`config.mk`:
```
export PLATFORM = asap7
export DESIGN_NAME = cache_req_arbiter_flat
export DESIGN_NICKNAME = d
export VERILOG_FILES = /design/src/rtl/cache_req_arbiter_if.sv /design/src/rtl/cache_req_arbiter.sv /design/src/flat_wrapper.sv
export SDC_FILE = /design/constraint.sdc
export NUM_CORES = 1
export LEC_CHECK = 0
export BUFFER_PORTS_ARGS = -buffer_cell BUFx4_ASAP7_75t_R
export CORE_UTILIZATION = 50
export CORNER = WC
export CTS_BUF_LIST = BUFx4_ASAP7_75t_R BUFx8_ASAP7_75t_R BUFx16f_ASAP7_75t_R
export CTS_CLUSTER_SIZE = 10
export DETAILED_ROUTE_END_ITERATION = 10
export HOLD_SLACK_MARGIN = 5.0
export PLACE_DENSITY = 0.81
export SLEW_MARGIN = 30
export SYNTH_ARGS = -nofsm -noshare
export SYNTH_HDL_FRONTEND = slang
export SYNTH_SLANG_ARGS = --single-unit
export TNS_END_PERCENT = 100
```
`constraint.sdc`:
```
# times in ps, capacitances in fF
create_clock -name clk -period 1000 [get_ports clk]
set_clock_uncertainty 10 [all_clocks]
set_input_delay 50 -clock clk [delete_from_list [all_inputs] [get_ports clk]]
set_output_delay 50 -clock clk [all_outputs]
set_load 1 [all_outputs]
```
`src/rtl/cache_req_arbiter_if.sv`:
```
// ---------------------------------------------------------------------------
// cache_req_arbiter_if
//
// Bundles every handshake/bus signal around cache_req_arbiter: the two
// requester ports (instruction fetch = port 0, load/store = port 1), the
// CPU-side request/response port of cache_controller and the grant vector.
//
// Modports:
//   slave  - the arbiter's view (requests and cache response in,
//            completions and cache request out)
//   master - the environment's view (requesters plus cache controller)
//
// Signals (WORD_SIZE = address/data width):
//   reqN_enable/rw/addr/datain    requester N -> arbiter
//   reqN_ready/dataout/error      arbiter -> requester N
//   cpu_req_enable/rw/addr/datain arbiter -> cache controller
//   cpu_res_ready/dataout         cache controller -> arbiter
//   arb_grant                     arbiter -> observers (one-hot owner)
// ---------------------------------------------------------------------------
interface cache_req_arbiter_if #(
    parameter int WORD_SIZE = 32
);
    logic                 req0_enable;
    logic                 req0_rw;
    logic [WORD_SIZE-1:0] req0_addr;
    logic [WORD_SIZE-1:0] req0_datain;
    logic                 req0_ready;
    logic [WORD_SIZE-1:0] req0_dataout;
    logic                 req0_error;

    logic                 req1_enable;
    logic                 req1_rw;
    logic [WORD_SIZE-1:0] req1_addr;
    logic [WORD_SIZE-1:0] req1_datain;
    logic                 req1_ready;
    logic [WORD_SIZE-1:0] req1_dataout;
    logic                 req1_error;

    logic                 cpu_req_enable;
    logic                 cpu_req_rw;
    logic [WORD_SIZE-1:0] cpu_req_addr;
    logic [WORD_SIZE-1:0] cpu_req_datain;
    logic                 cpu_res_ready;
    logic [WORD_SIZE-1:0] cpu_res_dataout;

    logic [1:0]           arb_grant;

    modport slave (
        input  req0_enable, req0_rw, req0_addr, req0_datain,
        output req0_ready, req0_dataout, req0_error,
        input  req1_enable, req1_rw, req1_addr, req1_datain,
        output req1_ready, req1_dataout, req1_error,
        output cpu_req_enable, cpu_req_rw, cpu_req_addr, cpu_req_datain,
        input  cpu_res_ready, cpu_res_dataout,
        output arb_grant
    );

    modport master (
        output req0_enable, req0_rw, req0_addr, req0_datain,
        input  req0_ready, req0_dataout, req0_error,
        output req1_enable, req1_rw, req1_addr, req1_datain,
        input  req1_ready, req1_dataout, req1_error,
        input  cpu_req_enable, cpu_req_rw, cpu_req_addr, cpu_req_datain,
        output cpu_res_ready, cpu_res_dataout,
        input  arb_grant
    );
endinterface

```
`src/rtl/cache_req_arbiter.sv`:
```
// ---------------------------------------------------------------------------
// cache_req_arbiter
//
// Shares the single CPU-side request port of cache_controller between an
// instruction-fetch requester (port 0) and a load/store requester (port 1).
// One request is latched at a time, issued as a one-cycle cpu_req_enable
// pulse, and its completion (ready pulse + read data) is routed back to the
// granted port only. Arbitration is round-robin on a 1-bit 'last' pointer;
// port 0 wins the first tie after reset.
//
// Ports:
//   clk  - rising-edge clock
//   rst  - asynchronous, active-high reset
//   bus  - cache_req_arbiter_if.slave (requesters, cache port, arb_grant)
//
// Optional feature macro: CACHE_ARB_TIMEOUT_EN
//   Defined   - WAIT watchdog; after TIMEOUT_CYCLES WAIT cycles without
//               cpu_res_ready the request completes with error = 1 and
//               dataout = 0.
//   Undefined - no watchdog, WAIT persists, error outputs tied to 0.
// ---------------------------------------------------------------------------
module cache_req_arbiter #(
    parameter int WORD_SIZE      = 32,
    parameter int TIMEOUT_CYCLES = 256
) (
    input logic                clk,
    input logic                rst,
    cache_req_arbiter_if.slave bus
);

    typedef enum logic [1:0] {
        ST_IDLE,
        ST_ISSUE,
        ST_WAIT,
        ST_RESPOND
    } state_t;

    state_t                        state_reg;
    logic                          last_reg;      // port granted most recently
    logic                          gnt_idx_reg;   // port owning the current request
    logic [1:0]                    grant_reg;
    logic                          cpu_req_enable_reg;
    logic                          cpu_req_rw_reg;
    logic [WORD_SIZE-1:0]          cpu_req_addr_reg;
    logic [WORD_SIZE-1:0]          cpu_req_datain_reg;
    logic [1:0]                    ready_reg;
    logic [1:0][WORD_SIZE-1:0]     dataout_reg;

    // Requester inputs gathered into port-indexed vectors.
    logic [1:0]                    req_enable;
    logic [1:0]                    req_rw;
    logic [1:0][WORD_SIZE-1:0]     req_addr;
    logic [1:0][WORD_SIZE-1:0]     req_datain;
    logic                          win_next;

    assign req_enable = {bus.req1_enable, bus.req0_enable};
    assign req_rw     = {bus.req1_rw, bus.req0_rw};
    assign req_addr   = {bus.req1_addr, bus.req0_addr};
    assign req_datain = {bus.req1_datain, bus.req0_datain};

    // Both requesting: the port that did not go last. Otherwise the single
    // requester (req_enable[1] is 0 exactly when only port 0 asks).
    always_comb begin
        win_next = req_enable[1];
        if (&req_enable) begin
            win_next = ~last_reg;
        end
    end

    // A watchdog limit below 2 is not a supported configuration; the empty
    // block keeps the parameter referenced in every build.
    if (TIMEOUT_CYCLES < 2) begin : g_timeout_cycles_unsupported
    end

`ifdef CACHE_ARB_TIMEOUT_EN
    localparam int CNT_W = ($clog2(TIMEOUT_CYCLES) > 8) ? $clog2(TIMEOUT_CYCLES) : 8;

    logic [CNT_W-1:0] wdog_cnt_reg;
    logic [1:0]       error_reg;
`endif

    always_ff @(posedge clk or posedge rst) begin
        if (rst) begin
            state_reg          <= ST_IDLE;
            last_reg           <= 1'b1;
            gnt_idx_reg        <= 1'b0;
            grant_reg          <= 2'b00;
            cpu_req_enable_reg <= 1'b0;
            cpu_req_rw_reg     <= 1'b0;
            cpu_req_addr_reg   <= '0;
            cpu_req_datain_reg <= '0;
            ready_reg          <= 2'b00;
            dataout_reg        <= '0;
`ifdef CACHE_ARB_TIMEOUT_EN
            wdog_cnt_reg       <= '0;
            error_reg          <= 2'b00;
`endif
        end else begin
            // Pulse outputs default low; each is raised for one state only.
            cpu_req_enable_reg <= 1'b0;
            ready_reg          <= 2'b00;
`ifdef CACHE_ARB_TIMEOUT_EN
            error_reg          <= 2'b00;
`endif
            case (state_reg)
                ST_IDLE: begin
                    if (|req_enable) begin
                        gnt_idx_reg        <= win_next;
                        grant_reg          <= win_next ? 2'b10 : 2'b01;
                        cpu_req_rw_reg     <= req_rw[win_next];
                        cpu_req_addr_reg   <= req_addr[win_next];
                        cpu_req_datain_reg <= req_datain[win_next];
                        cpu_req_enable_reg <= 1'b1;
                        state_reg          <= ST_ISSUE;
                    end
                end

                ST_ISSUE: begin
                    // cpu_res_ready during the issue cycle is not a response
                    // to this request and is deliberately ignored.
`ifdef CACHE_ARB_TIMEOUT_EN
                    wdog_cnt_reg <= '0;
`endif
                    state_reg <= ST_WAIT;
                end

                ST_WAIT: begin
                    if (bus.cpu_res_ready) begin
                        if (!cpu_req_rw_reg) begin
                            dataout_reg[gnt_idx_reg] <= bus.cpu_res_dataout;
                        end
                        ready_reg[gnt_idx_reg] <= 1'b1;
                        last_reg               <= gnt_idx_reg;
                        state_reg              <= ST_RESPOND;
                    end
`ifdef CACHE_ARB_TIMEOUT_EN
                    // Counter holds the number of completed WAIT cycles minus
                    // one, so the limit is hit at the end of the last cycle.
                    else if (wdog_cnt_reg == CNT_W'(TIMEOUT_CYCLES - 1)) begin
                        dataout_reg[gnt_idx_reg] <= '0;
                        error_reg[gnt_idx_reg]   <= 1'b1;
                        ready_reg[gnt_idx_reg]   <= 1'b1;
                        last_reg                 <= gnt_idx_reg;
                        state_reg                <= ST_RESPOND;
                    end else begin
                        wdog_cnt_reg <= wdog_cnt_reg + CNT_W'(1);
                    end
`endif
                end

                ST_RESPOND: begin
                    grant_reg <= 2'b00;
                    state_reg <= ST_IDLE;
                end

                default: begin
                    grant_reg <= 2'b00;
                    state_reg <= ST_IDLE;
                end
            endcase
        end
    end

    assign bus.cpu_req_enable = cpu_req_enable_reg;
    assign bus.cpu_req_rw     = cpu_req_rw_reg;
    assign bus.cpu_req_addr   = cpu_req_addr_reg;
    assign bus.cpu_req_datain = cpu_req_datain_reg;
    assign bus.arb_grant      = grant_reg;

    assign bus.req0_ready     = ready_reg[0];
    assign bus.req1_ready     = ready_reg[1];
    assign bus.req0_dataout   = dataout_reg[0];
    assign bus.req1_dataout   = dataout_reg[1];

`ifdef CACHE_ARB_TIMEOUT_EN
    assign bus.req0_error     = error_reg[0];
    assign bus.req1_error     = error_reg[1];
`else
    assign bus.req0_error     = 1'b0;
    assign bus.req1_error     = 1'b0;
`endif

endmodule
```
`src/flat_wrapper.sv`:
```
// flat-port wrapper written by rule: the top's interface ports become plain ports
module cache_req_arbiter_flat 
#(
    parameter int WORD_SIZE      = 32,
    parameter int TIMEOUT_CYCLES = 256
)
  (clk, rst, bus_req0_enable, bus_req0_rw, bus_req0_addr, bus_req0_datain, bus_req0_ready, bus_req0_dataout, bus_req0_error, bus_req1_enable, bus_req1_rw, bus_req1_addr, bus_req1_datain, bus_req1_ready, bus_req1_dataout, bus_req1_error, bus_cpu_req_enable, bus_cpu_req_rw, bus_cpu_req_addr, bus_cpu_req_datain, bus_cpu_res_ready, bus_cpu_res_dataout, bus_arb_grant);
  cache_req_arbiter_if #(.WORD_SIZE(WORD_SIZE)) bus_i ();
  input logic clk;
  input logic rst;
  input wire logic [$bits(bus_i.req0_enable)-1:0] bus_req0_enable;
  input wire logic [$bits(bus_i.req0_rw)-1:0] bus_req0_rw;
  input wire logic [$bits(bus_i.req0_addr)-1:0] bus_req0_addr;
  input wire logic [$bits(bus_i.req0_datain)-1:0] bus_req0_datain;
  output wire logic [$bits(bus_i.req0_ready)-1:0] bus_req0_ready;
  output wire logic [$bits(bus_i.req0_dataout)-1:0] bus_req0_dataout;
  output wire logic [$bits(bus_i.req0_error)-1:0] bus_req0_error;
  input wire logic [$bits(bus_i.req1_enable)-1:0] bus_req1_enable;
  input wire logic [$bits(bus_i.req1_rw)-1:0] bus_req1_rw;
  input wire logic [$bits(bus_i.req1_addr)-1:0] bus_req1_addr;
  input wire logic [$bits(bus_i.req1_datain)-1:0] bus_req1_datain;
  output wire logic [$bits(bus_i.req1_ready)-1:0] bus_req1_ready;
  output wire logic [$bits(bus_i.req1_dataout)-1:0] bus_req1_dataout;
  output wire logic [$bits(bus_i.req1_error)-1:0] bus_req1_error;
  output wire logic [$bits(bus_i.cpu_req_enable)-1:0] bus_cpu_req_enable;
  output wire logic [$bits(bus_i.cpu_req_rw)-1:0] bus_cpu_req_rw;
  output wire logic [$bits(bus_i.cpu_req_addr)-1:0] bus_cpu_req_addr;
  output wire logic [$bits(bus_i.cpu_req_datain)-1:0] bus_cpu_req_datain;
  input wire logic [$bits(bus_i.cpu_res_ready)-1:0] bus_cpu_res_ready;
  input wire logic [$bits(bus_i.cpu_res_dataout)-1:0] bus_cpu_res_dataout;
  output wire logic [$bits(bus_i.arb_grant)-1:0] bus_arb_grant;
  assign bus_i.req0_enable = bus_req0_enable;
  assign bus_i.req0_rw = bus_req0_rw;
  assign bus_i.req0_addr = bus_req0_addr;
  assign bus_i.req0_datain = bus_req0_datain;
  assign bus_req0_ready = bus_i.req0_ready;
  assign bus_req0_dataout = bus_i.req0_dataout;
  assign bus_req0_error = bus_i.req0_error;
  assign bus_i.req1_enable = bus_req1_enable;
  assign bus_i.req1_rw = bus_req1_rw;
  assign bus_i.req1_addr = bus_req1_addr;
  assign bus_i.req1_datain = bus_req1_datain;
  assign bus_req1_ready = bus_i.req1_ready;
  assign bus_req1_dataout = bus_i.req1_dataout;
  assign bus_req1_error = bus_i.req1_error;
  assign bus_cpu_req_enable = bus_i.cpu_req_enable;
  assign bus_cpu_req_rw = bus_i.cpu_req_rw;
  assign bus_cpu_req_addr = bus_i.cpu_req_addr;
  assign bus_cpu_req_datain = bus_i.cpu_req_datain;
  assign bus_i.cpu_res_ready = bus_cpu_res_ready;
  assign bus_i.cpu_res_dataout = bus_cpu_res_dataout;
  assign bus_arb_grant = bus_i.arb_grant;
  cache_req_arbiter #(.WORD_SIZE(WORD_SIZE), .TIMEOUT_CYCLES(TIMEOUT_CYCLES)) u_core (.clk(clk), .rst(rst), .bus(bus_i));
endmodule
```
# ---- Yosys cells after proc, flatten, opt, wreduce, memory -nomap -nowiden
# Index checks and enable logic that the tools add are counted.
dict set report word_totals {
  reg_bits 138
  out_inout_bits 136
}
dict set report classes {
  n_lt_le_gt_ge 3
  n_eq_ne 5
  muxes 22
  n_bitwise 2
  reduce_logical 10
}
# operator count
set ops {}
lappend ops {{32-bit two-way mux} 5}
lappend ops {{64-bit bitwise mux} 1}
lappend ops {{32-bit demux with 1-bit select} 1}
lappend ops {{2-bit two-way mux} 6}
lappend ops {{2-bit AND reduction} 5}
lappend ops {{2-bit one-hot mux with 4 select lines} 1}
lappend ops {{1-bit two-way mux} 6}
lappend ops {{2-bit == test, second input constant} 2}
lappend ops {{1-bit by 2-bit < comparator with 1-bit output, second input constant} 2}
lappend ops {{2-bit one-hot mux with 2 select lines} 1}
lappend ops {{3-bit AND reduction} 1}
lappend ops {{2-bit by 1-bit == test with 1-bit output, second input constant} 1}
lappend ops {{2-bit logical NOT} 1}
lappend ops {{2-bit by 1-bit != test with 1-bit output, second input constant} 1}
lappend ops {{2-bit != test, second input constant} 1}
lappend ops {{1-bit NOT} 2}
lappend ops {{2-bit nonzero test} 1}
lappend ops {{2-bit OR reduction} 1}
lappend ops {{1-bit demux with 1-bit select} 1}
lappend ops {{1-bit greater-or-equal comparator, second input constant} 1}
lappend ops {{1-bit logical AND} 1}

# ---- Longest topological paths before layout
# Gate-level depths: netlist of the first run.
dict set report depth {
  word_depth 6
  ltp_mapped 5
}

# ---- Least setup slack after synthesis of the first run
# OpenSTA, ideal clock, no wires.
dict set report synth_timing {
  kind {reg2reg}
  from {register u_core.state_reg[0]}
  to {register u_core.cpu_req_addr_reg[0], in the netlist u_core.bus.cpu_req_addr[0]}
  t_arrival_ps 335.1
  slack_ps 620.1
  stages_incl_launch_ff 6
  period_less_slack_ps 379.9
  path_cell_list {DFFASRHQNx1 -> AND2x4 -> AND3x1 -> BUFx2 -> BUFx3 -> AO222x2}
}
dict set report synth_between {
  elab_chain_len 2
}
# item line_no
set synth_rtl {}
lappend synth_rtl {{from (decl)} cache_req_arbiter.sv:38} ;# state_t state_reg;
lappend synth_rtl {{from (signal assigned)} cache_req_arbiter.sv:84} ;# state_reg <= ST_IDLE;
lappend synth_rtl {{from (signal assigned)} cache_req_arbiter.sv:114} ;# state_reg <= ST_ISSUE;
lappend synth_rtl {{from (signal assigned)} cache_req_arbiter.sv:124} ;# state_reg <= ST_WAIT;
lappend synth_rtl {{2-bit logical NOT} cache_req_arbiter.sv:105} ;# case (state_reg)
lappend synth_rtl {{2-bit AND reduction (no source line)} n/a}
lappend synth_rtl {{to (signal assigned)} cache_req_arbiter.sv:111} ;# cpu_req_addr_reg <= req_addr[win_next];
lappend synth_rtl {{to (decl)} cache_req_arbiter.sv:44} ;# logic [WORD_SIZE-1:0] cpu_req_addr_reg;
# Every way passes these cells.
# A chain may end at the register's enable or synchronous reset.

# ---- Worst setup path in the final report of the first run
dict set report layout_timing {
  from {register u_core.state_reg[1]}
  to {register u_core.cpu_req_addr_reg[24], in the netlist u_core.bus.cpu_req_addr[24]}
}
# Same word-level chain as after synthesis.

==> results of run 1 <==
==> logic make-up after synthesis <==
kind of cell,synth area share
buffers and inverters,0.124
other,0.000960
AOI/OAI and AO/OA,0.205
DFF,0.574
xor gates and xnor gates,0.00176
and+or+nand+nor,0.0940
==> what timing repair did <==
item                      4_1_cts  5_1_grt
hold buffers                  216      184
hold endpoints to repair      194      123
gates resized for setup         0        0
==> path summary, 6_finish.rpt <==
kind                                            startpoint  cells past startpoint  slack (ps)                                        end
max                        u_core.state_reg[1]$_DFFE_PP0P_                      7         336    u_core.bus.cpu_req_addr[24]$_DFFE_PP0P_
min                                    bus_req1_datain[14]                      5          11  u_core.bus.cpu_req_datain[14]$_DFFE_PP0P_
max reg2reg                u_core.state_reg[1]$_DFFE_PP0P_                      7         336    u_core.bus.cpu_req_addr[24]$_DFFE_PP0P_
min reg2reg                    u_core.last_reg$_DFFE_PP1P_                      1          88                u_core.last_reg$_DFFE_PP1P_
max in group asynchronous                              rst                      9         753                u_core.last_reg$_DFFE_PP1P_
min in group asynchronous                              rst                      6          12    u_core.bus.cpu_req_addr[23]$_DFFE_PP0P_
==> per-layer routing <==
layer,track usage,vias to the layer above,part of all wire
M5,0.0940,6,0.11
M3,0.324,1545,0.52
M6,0,0,0
M1,-,3491,-
M7,0,-,0
M2,0.290,5535,0.22
M4,0.0565,369,0.15
==> layout make-up <==
| cell class | count | share of cell area |
|---|---|---|
| Clock buffer | 21 | 0.0362 |
| Clock inverter | 11 | 0.00507 |
| Inverter | 141 | 0.0380 |
| Multi-Input combinational cell | 212 | 0.167 |
| Sequential cell | 138 | 0.319 |
| Tap cell | 98 | 0.0174 |
| Tie cell | 140 | 0.0373 |
| Timing Repair Buffer | 718 | 0.380 |
==> worst register-to-register path, stage by stage (launching register included) <==
cell and delay [ps]:
DFFASRHQNx1 171, AND2x4 70, OA211x2 91, BUFx6f 54, BUFx6f 41, BUFx2 86, AO222x2 92, BUFx2 35
==> placed cells by master (no fill, tap or decap) <==
cell	count
AND2x4	1
AND3x1	1
AND4x1	1
AND5x1	2
AO21x1	2
AO222x2	65
AOI21x1	3
BUFx16f	20
BUFx2	409
BUFx3	2
BUFx4	301
BUFx6f	3
BUFx8	4
DFFASRHQNx1	138
INVx1	139
INVx2	4
INVx3	5
INVx4	3
INVx6	1
NAND2x1	4
NOR2x1	1
OA211x2	1
OA21x2	64
OAI21x1	1
OR3x1	1
OR5x1	64
TIEHIx1	138
TIELOx1	2
XOR2x2	1
==> metrics by stage <==
step | total power (W) | area (µm²) | utilization
CTS | 0.000808 | 149 | 0.839
finish | 0.000856 | 164 | 0.922
global route | 0.000872 | 164 | 0.922
global placement | 0.000593 | 126 | 0.711
detailed placement | 0.000598 | 127 | 0.713
floorplan | 0.000464 | 97.1 | -
==> power by group through the flow <==
| stage | logic, W | clock network, W | registers, W |
|---|---|---|---|
| after floorplan | 0.000219 | 0 | 0.000245 |
| after global placement | 0.000346 | 0 | 0.000247 |
| after detailed placement | 0.000349 | 0 | 0.000248 |
| after CTS | 0.000398 | 0.000164 | 0.000246 |
| after global routing | 0.000447 | 0.000171 | 0.000254 |
| final | 0.000437 | 0.000167 | 0.000252 |
==> metrics, run 1 <==
Worst setup SP type=flop; die area=240 µm²; CP cell instances=AND2x4 > OA211x2 > BUFx6f > BUFx6f > BUFx2 > AO222x2 > BUFx2; CTS root buf=BUFx4; Clk pwr share=0.195; cell-internal power=roughly 0.00057 W; vias in the first global route=8667; DRT Pass-1 Iters=4; worst path buffer plus inverter count=4; Worst Slack Setup Final=about 340 ps; TritonCTS Buffers=17; Least-Margin Pin Slew=231 ps; Initial Util=0.512; CP Data Arrival Time=around 800 ps; M4 Wirelength=638 µm; synth warn=1; hold_ws=~11 ps; cell taking the most area after synthesis=DFFASRHQNx1; M3 Wirelength=about 2.2 mm; drt via density=around 7.4; Fin. Hold Viols=0; status=complete, no violations; DP HPWL=about 1.9 mm; initial drt markers=between 300 and 400; Tcrit/Tclk final=0.664; critical path required time=about 1100 ps; area of the core=between 150 and 200 µm²; Syn Area/Cell=around 0.17 µm²; GPL Wtd Cong=between 0.6 and 0.7; Routed Antenna Nets=0; CTS H-tree depth=4; Worst-Skew Late Latency=~160 ps; relative slew slack=0.279; placed insts=between 1000 and 1500; sequential power share=0.294; Top Family by Delay on Critical Path=buffers and inverters; FP Rows=49; Worst Setup End Kind=flop; routed wire length=4.21 mm; sw power=~0.00028 W; HP Class=input port to flop; PwrDens=about 5200 mW/mm²; CTS tree=done; Fmax=1510 MHz; area of the multi-input gates=27.4 µm²; pre-CTS setup slack=between 400 and 500 ps; TNS Setup=0 ps; Clock Pin Slew Worst Setup and Hold Paths=about 24 ps; Largest stage delay, worst path=around 170 ps; Post-CTS Setup Bufs=0; Setup CP Type=flop to flop; final setup fails=0; Seq cells post-synth=approximately 140; CP max FO=26; routed length on M2=approximately 930 µm; RSZ-0062 raised after global routing=false; Async S/R FF share, synth=1.00; layout cell share with drive strength beyond 1=0.640; top post-synthesis cells by area=DFFASRHQNx1 (57%), AO222x2 (12%), OR5x1 (8.2%); # DRC=0; Cell Area, Synth=between 90 and 100 µm²; boundary pin count=303; switch share=0.327; Die Wd=approximately 15 µm; clock tree buffer depth=2; Leak=around 1800 nW; Synth cell types=22; Nets=roughly 1500; Final Non-Filler Cells=1479; sequential standard cell area=between 50 and 60 µm²; top-count cell post-synth=INVx1; CP max-delay cell=DFFASRHQNx1; Combinational Power Share=0.511; Die Y=roughly 15 µm; IO buf count=300; FILL cells=479; Antenna Cells=0; Main synth FF type=DFFASRHQNx1; largest net degree at the start of global routing=80; area share of the largest cell type after synthesis=0.574; Vias=around 11000; top cells by count, synth=INVx1 (141), DFFASRHQNx1 (138), AO222x2 (65); drt wl/cell=around 2.8 µm; synthesis-to-finish area growth=80.1%; VDD IR-drop max=about 0.0022 V; Final Max Tran Viols=0; clk sinks=between 100 and 150; min Tclk post-route=between 600 and 700 ps; max_cap viols=0; Remaining Overflow, GRT=0; Mapped Cells=between 500 and 600; first-pass GRT wire length=approximately 4.7 mm; register area share after synthesis=0.574; All-Layer GR Usage=0.155
Note: power is estimated with default switching activity, not from simulation.
==> run 2: changes to the inputs <==
--- a/config.mk
+++ b/config.mk
@@ -5,8 +5,9 @@
 export SDC_FILE = /design/constraint.sdc
 export NUM_CORES = 1
 export LEC_CHECK = 0
+export ABC_AREA = 1
 export BUFFER_PORTS_ARGS = -buffer_cell BUFx4_ASAP7_75t_R
-export CORE_UTILIZATION = 50
+export CORE_UTILIZATION = 53
 export CORNER = WC
 export CTS_BUF_LIST = BUFx4_ASAP7_75t_R BUFx8_ASAP7_75t_R BUFx16f_ASAP7_75t_R
 export CTS_CLUSTER_SIZE = 10
==> constraint.sdc (replaced) <==
# times in ps, capacitances in fF
create_clock -name clk -period 630 [get_ports clk]
set_clock_uncertainty 10 [all_clocks]
set_input_delay 31.5 -clock clk [delete_from_list [all_inputs] [get_ports clk]]
set_output_delay 31.5 -clock clk [all_outputs]
set_load 1 [all_outputs]
==> run 2 against run 1 <==
  * Register-to-register slack worse by 220 ps
  * Setup slack worse by 230 ps
  * First-iteration DRC count down 37%
  * Hold slack lost 3.2 ps
  * Critical endpoint is now bus_cpu_req_rw
  * Largest power group unchanged
==> metrics, run 2 <==
top cells by count, synth=INVx1 (301), OAI21x1 (197), DFFASRHQNx1 (138); Clock Pin Slew Worst Setup and Hold Paths=22 ps; Worst Setup End Kind=output pin; fin area=between 200 and 250 µm²; synthesis-to-finish area growth=76.0%; DP HPWL=between 2 and 2.5 mm; max_cap viols=0; Core Util, Final=0.954; commonest cells after routing, fill and taps aside=BUFx2 (638), BUFx4 (301), INVx1 (299); Routed Antenna Nets=0; Synth cell types=21; Least-Margin Pin Slew=~200 ps; hold path depth=8; HP Class=input port to flop; Final Max Tran Viols=0; CP max FO=34; Placed Area=approximately 160 µm²; FILL cells=452; RSZ-0062 raised after global routing=false; M3 Wirelength=2.63 mm; CTS H-tree depth=4; FP Rows=between 50 and 60; area share of the largest cell type after synthesis=0.430; VDD IR-drop max=0.00459 V; critical path required time=589 ps; FF-to-FF Start=u_core.state_reg[1]$_DFFE_PP0P_; Hold Path Origin=bus_req1_datain[0]; Async S/R FF share, synth=1.00; Tcrit/Tclk final=0.839; GRT M4 Usage=0.0609; IO buf count=300; die area=roughly 290 µm²; commonest non-fill, non-tap cell in the layout=BUFx2; clk sinks=approximately 140; Mapped Cells=slightly below 1000; Die Wd=roughly 17 µm; CTS root buf=BUFx4; Cell Area, Synth=122 µm²; routed length on M2=approximately 1.3 mm; routing usage on M2=0.269; boundary pin count=around 300; PwrDens=around 6800 mW/mm²; Antenna Cells=0; vias in the first global route=roughly 11000; CTS tree=done; drt wl/cell=between 2 and 2.5 µm; Hold Path Sink=u_core.bus.cpu_req_datain[0]$_DFFE_PP0P_; largest net degree at the start of global routing=67; DRT Pass-1 Iters=6; FF-to-FF setup slack=about 110 ps; TNS Setup=0 ps; GRT Max-Usage Layer=M3; Nets=roughly 2200; min Tclk post-route=roughly 530 ps; final setup fails=0; CP Data Arrival Time=approximately 500 ps; Syn Area/Cell=roughly 0.12 µm²; Worst setup SP type=flop; drt via density=6.36; Leak=around 2400 nW; M4 Wirelength=between 600 and 700 µm; worst r2r path cells=7; relative slew slack=0.376; Setup CP Type=flop to output pin; Fin. Hold Viols=0; M3 usage=0.297; Initial Util=0.542; All-Layer GR Usage=0.139; # DRC=0; GPL Wtd Cong=about 0.55; first-pass GRT wire length=about 5.3 mm; routed wire length=approximately 5 mm; status=complete, no violations; area of the core=roughly 220 µm²; top post-synthesis cells by area=DFFASRHQNx1 (43%), OAI21x1 (19%), INVx1 (11%); initial drt markers=208; Vias=around 14000; Remaining Overflow, GRT=0; Die Y=~17 µm; synth warn=1; cell taking the most area after synthesis=DFFASRHQNx1; TritonCTS Buffers=17; top-count cell post-synth=INVx1; RR Endpoint=u_core.bus.cpu_req_datain[21]$_DFFE_PP0P_; Seq cells post-synth=around 140; Main synth FF type=DFFASRHQNx1; layout cell share with drive strength beyond 1=0.501; clock tree buffer depth=2; register area share after synthesis=0.430; Fmax=around 1900 MHz; Worst-Skew Late Latency=158 ps
[run 2: changes by cell type after synthesis, sizes merged, moves of 2 or more]
cell   before  now
OAI21       1  197
INV       141  304
NOR2        1  134
NAND2       4   75
AO222      65    0
OA21       64    0
OR5        64    0
AOI21       3   65
AND5        2    0
OR2         0    2
[run 2: per-layer routing]
metal  share of wire  vias to the layer above
M3              0.53                     1521
M2              0.26                     7090
M6                 0                        0
M4              0.13                      304
M7                 0                        -
M5             0.078                        0
M1                 -                     4826
[run 2: worst max path at each step]
stage | start | end | cells after the start
after global placement | u_core.state_reg[1]$_DFFE_PP0P_ | u_core.bus.cpu_req_addr[16]$_DFFE_PP0P_ | 6
final | u_core.bus.cpu_req_rw$_DFFE_PP0P_ | bus_cpu_req_rw | 2
after CTS | u_core.bus.cpu_req_rw$_DFFE_PP0P_ | bus_cpu_req_rw | 2
after global routing | u_core.bus.cpu_req_rw$_DFFE_PP0P_ | bus_cpu_req_rw | 2
after detailed placement | u_core.state_reg[1]$_DFFE_PP0P_ | u_core.bus.cpu_req_datain[9]$_DFFE_PP0P_ | 6
after floorplan | rst | u_core.last_reg$_DFFE_PP1P_ | 1
[run 2: what timing repair did]
item                                   in CTS  in global routing
setup buffers                               0                  0
hold buffers                              307                328
endpoints found under the hold margin     274                 67
gates resized for setup                     0                  0
[run 2: per-stage QoR]
stage                     hold WS (ps)  setup slack [ps]  total power, W  cells
after floorplan                   33.2               168        0.000781   1115
after global placement            72.3               174        0.000983   1485
after detailed placement          55.6               168        0.000994   1489
after CTS                        -71.0               116         0.00132   1828
after global routing              7.77              91.0         0.00149   2162
final                             7.90               102         0.00145   2162
[run 2: where the power goes]
group          switching [W]  leakage [nW]  total, W  internal (W)
logic               0.000431          1970  0.000828      0.000395
clock network       0.000102           134  0.000255      0.000154
registers          0.0000385           310  0.000367      0.000328
total               0.000571          2410   0.00145      0.000877
[run 2: cell families after synthesis]
logic type	synth area share
DFF	0.430
AOI/OAI and AO/OA	0.252
and+or+nand+nor	0.166
buffers and inverters	0.152
other	0.000719
[run 2: critical path, cell delays in order, from the launching register on]
cell	delay, ps
DFFASRHQNx1	135
INVx4	98
BUFx4	78
[run 2: area by class of cell]
cell class | count | area (µm²) | share of cell area
clock buffer | 17 | 5.23 | 0.0244
clock inverter | 15 | 1.43 | 0.00667
inverter | 304 | 13.6 | 0.0633
multi-input combinational | 476 | 50.8 | 0.237
sequential | 138 | 52.3 | 0.244
tap | 110 | 3.21 | 0.0150
tie | 140 | 6.12 | 0.0286
timing repair buffer | 962 | 81.4 | 0.380
==> run 3: changes to the inputs <==
--- a/config.mk
+++ b/config.mk
@@ -7,13 +7,13 @@
 export LEC_CHECK = 0
 export ABC_AREA = 1
 export BUFFER_PORTS_ARGS = -buffer_cell BUFx4_ASAP7_75t_R
-export CORE_UTILIZATION = 53
+export CORE_UTILIZATION = 48
 export CORNER = WC
 export CTS_BUF_LIST = BUFx4_ASAP7_75t_R BUFx8_ASAP7_75t_R BUFx16f_ASAP7_75t_R
 export CTS_CLUSTER_SIZE = 10
 export DETAILED_ROUTE_END_ITERATION = 10
 export HOLD_SLACK_MARGIN = 5.0
-export PLACE_DENSITY = 0.81
+export PLACE_DENSITY = 0.77
 export SLEW_MARGIN = 30
 export SYNTH_ARGS = -nofsm -noshare
 export SYNTH_HDL_FRONTEND = slang
==> constraint.sdc (replaced) <==
# times in ps, capacitances in fF
create_clock -name clk -period 460 [get_ports clk]
set_clock_uncertainty 10 [all_clocks]
set_input_delay 23 -clock clk [delete_from_list [all_inputs] [get_ports clk]]
set_output_delay 23 -clock clk [all_outputs]
set_load 1 [all_outputs]
==> run 3 against run 2 <==
  * The run now ends with negative hold slack, negative setup slack unresolved
  * First-iteration DRC count shrank 1.9%
  * Sequential power up 35%
  * Clock power increased by 36%
  * Highest routed layer unchanged
  * Largest power group unchanged
  * Critical endpoint is now u_core.bus.cpu_req_datain[17]$_DFFE_PP0P_
==> metrics, run 3 (synthesized netlist as in run 2, its figures left out) <==
status=finished, violations left; failing checks=negative hold slack, negative setup slack; commonest non-fill, non-tap cell in the layout=BUFx2; boundary pin count=a little over 300; VDD IR-drop max=roughly 0.0054 V; Worst setup SP type=flop; synthesis-to-finish area growth=78.7%; initial drt markers=a little over 200; final setup fails=16; Worst Setup EP=u_core.bus.cpu_req_datain[17]$_DFFE_PP0P_; vias in the first global route=around 11000; IO buf count=300; Largest stage delay, worst path=116 ps; Antenna Cells=0; GPL Wtd Cong=around 0.54; area of the core=between 200 and 250 µm²; CP Data Arrival Time=576 ps; # DRC=0; clk sinks=roughly 140; hold_ws=-71.7 ps; TritonCTS Buffers=17; worst r2r path cells=7; Fmax=approximately 2100 MHz; FF-to-FF Start=u_core.state_reg[1]$_DFFE_PP0P_; Remaining Overflow, GRT=0; first-pass GRT wire length=around 5.1 mm; CTS H-tree depth=4; CP max FO=31; worst path buffer plus inverter count=3; Die Wd=17.9 µm; Core Util, Final=0.874; HP Class=input port to flop; min Tclk post-route=465 ps; Clock Pin Slew Worst Setup and Hold Paths=~21 ps; Die Y=17.9 µm; Least-Margin Pin Slew=~230 ps; Initial Util=0.489; FILL cells=approximately 790; Top Family by Delay on Critical Path=buffers and inverters; FP Rows=58; CTS root buf=BUFx4; DP HPWL=roughly 2.1 mm; layout cell share with drive strength beyond 1=0.514; pre-CTS setup slack=around 46 ps; max_cap viols=0; Worst Setup End Kind=flop; critical path required time=between 500 and 600 ps; Crit. Startpoint=u_core.state_reg[1]$_DFFE_PP0P_; PwrDens=8740 mW/mm²; Setup CP Type=flop to flop; DRT Pass-1 Iters=4; FF-to-FF setup slack=-5 ps; Placed Area=approximately 160 µm²; clock tree buffer depth=2; Final Non-Filler Cells=between 2000 and 2500; RR Endpoint=u_core.bus.cpu_req_datain[17]$_DFFE_PP0P_; CP max-delay cell=DFFASRHQNx1; drt via density=about 6.0; Routed Antenna Nets=0; die area=321 µm²; most used cell, CP=NAND2x1; fin area=~220 µm²; Worst Slack Setup Final=-5.40 ps; largest net degree at the start of global routing=57; commonest cells after routing, fill and taps aside=BUFx2 (686), BUFx4 (303), INVx1 (299); All-Layer GR Usage=0.124; routed wire length=~4.4 mm; relative slew slack=0.291; Leak=around 2400 nW; CP cell instances=NAND2x1 > NOR2x2 > BUFx2 > INVx8 > BUFx10 > NAND2x1 > OAI21x1; Worst-Skew Late Latency=~160 ps; CP Depth=7; Vias=roughly 13000; Fin. Hold Viols=15; CTS tree=done; drt wl/cell=roughly 2 µm; Tcrit/Tclk final=1.01; Nets=about 2300; TNS Setup=-46.3 ps; placed insts=1503; Final Max Tran Viols=0
==> run 3: changes by cell type in the layout (fill, tap and decap cells not counted), moves of 2 or more <==
cell,delta
BUFx5,+3
INVx5,+2
INVx4,-4
INVx3,+2
BUFx4,+2
BUFx16f,-4
BUFx12f,-4
BUFx2,+48
BUFx6f,+7
INVx2,-2
==> run 3: timing repair <==
action                                  4_1_cts  5_1_grt
endpoints found under the setup margin        1       13
setup buffers                                 1        4
endpoints found under the hold margin       275       68
hold buffers                                308      371
pin swaps                                     0        1
cloned                                        1        0
==> run 3: area by class of cell <==
cell class                      instances  area, µm²  area share
Clock buffer                           18       5.34      0.0246
Clock inverter                         13       1.59     0.00731
Inverter                              304       13.6      0.0625
Multi-Input combinational cell        476       50.8       0.234
Sequential cell                       138       52.3       0.241
Tap cell                              116       3.38      0.0156
Tie cell                              140       6.12      0.0282
Timing Repair Buffer                 1013       84.2       0.387
Timing Repair inverter                  1     0.0583    0.000268
==> run 3: power breakdown <==
group / internal [W] / total (W) / switching, W / leakage, nW
Clock: 0.000214 / 0.000348 / 0.000134 / 135
Combinational: 0.000503 / 0.00106 / 0.000552 / 2000
Sequential: 0.000450 / 0.000494 / 0.0000444 / 310
==> run 3: how the worst min path moves through the flow <==
stage                            start                                  endpoint  slack (ps)  cells past startpoint
2_1_floorplan   bus_cpu_res_dataout[0]    u_core.bus.req0_dataout[0]$_DFFE_PP0P_          25                      2
3_3_place_gp   bus_cpu_res_dataout[31]   u_core.bus.req0_dataout[31]$_DFFE_PP0P_          66                      3
3_5_place_dp   bus_cpu_res_dataout[17]   u_core.bus.req0_dataout[17]$_DFFE_PP0P_          66                      3
4_1_cts             bus_req1_datain[9]  u_core.bus.cpu_req_datain[9]$_DFFE_PP0P_         -79                      5
5_1_grt              bus_req0_addr[29]   u_core.bus.cpu_req_addr[29]$_DFFE_PP0P_         -74                      5
6_report                   bus_req0_rw         u_core.bus.cpu_req_rw$_DFFE_PP0P_         -72                      5
==> run 3: worst reg2reg max path: stages (launching register included) <==
cell and delay, ps:
DFFASRHQNx1 116, NAND2x1 52, NOR2x2 26, BUFx2 49, INVx8 40, BUFx10 95
NAND2x1 26, OAI21x1 15
==> run 3: metrics by stage <==
stage          hold WS [ps]  power [W]
2_1_floorplan          24.7    0.00107
3_3_place_gp           65.8    0.00137
3_5_place_dp           66.0    0.00138
4_1_cts               -79.0    0.00181
5_1_grt               -74.0    0.00196
6_report              -71.7    0.00190
==> run 3: per-layer routing <==
metal | routed length [µm] | global-route usage | vias up | share of wire
M1 | - | - | 4929 | -
M2 | 1190 | 0.250 | 6960 | 0.27
M3 | 2380 | 0.262 | 1173 | 0.54
M4 | 541 | 0.0522 | 234 | 0.12
M5 | 259 | 0.0417 | 0 | 0.059
M6 | 0 | 0 | 0 | 0
M7 | 0 | 0 | - | 0
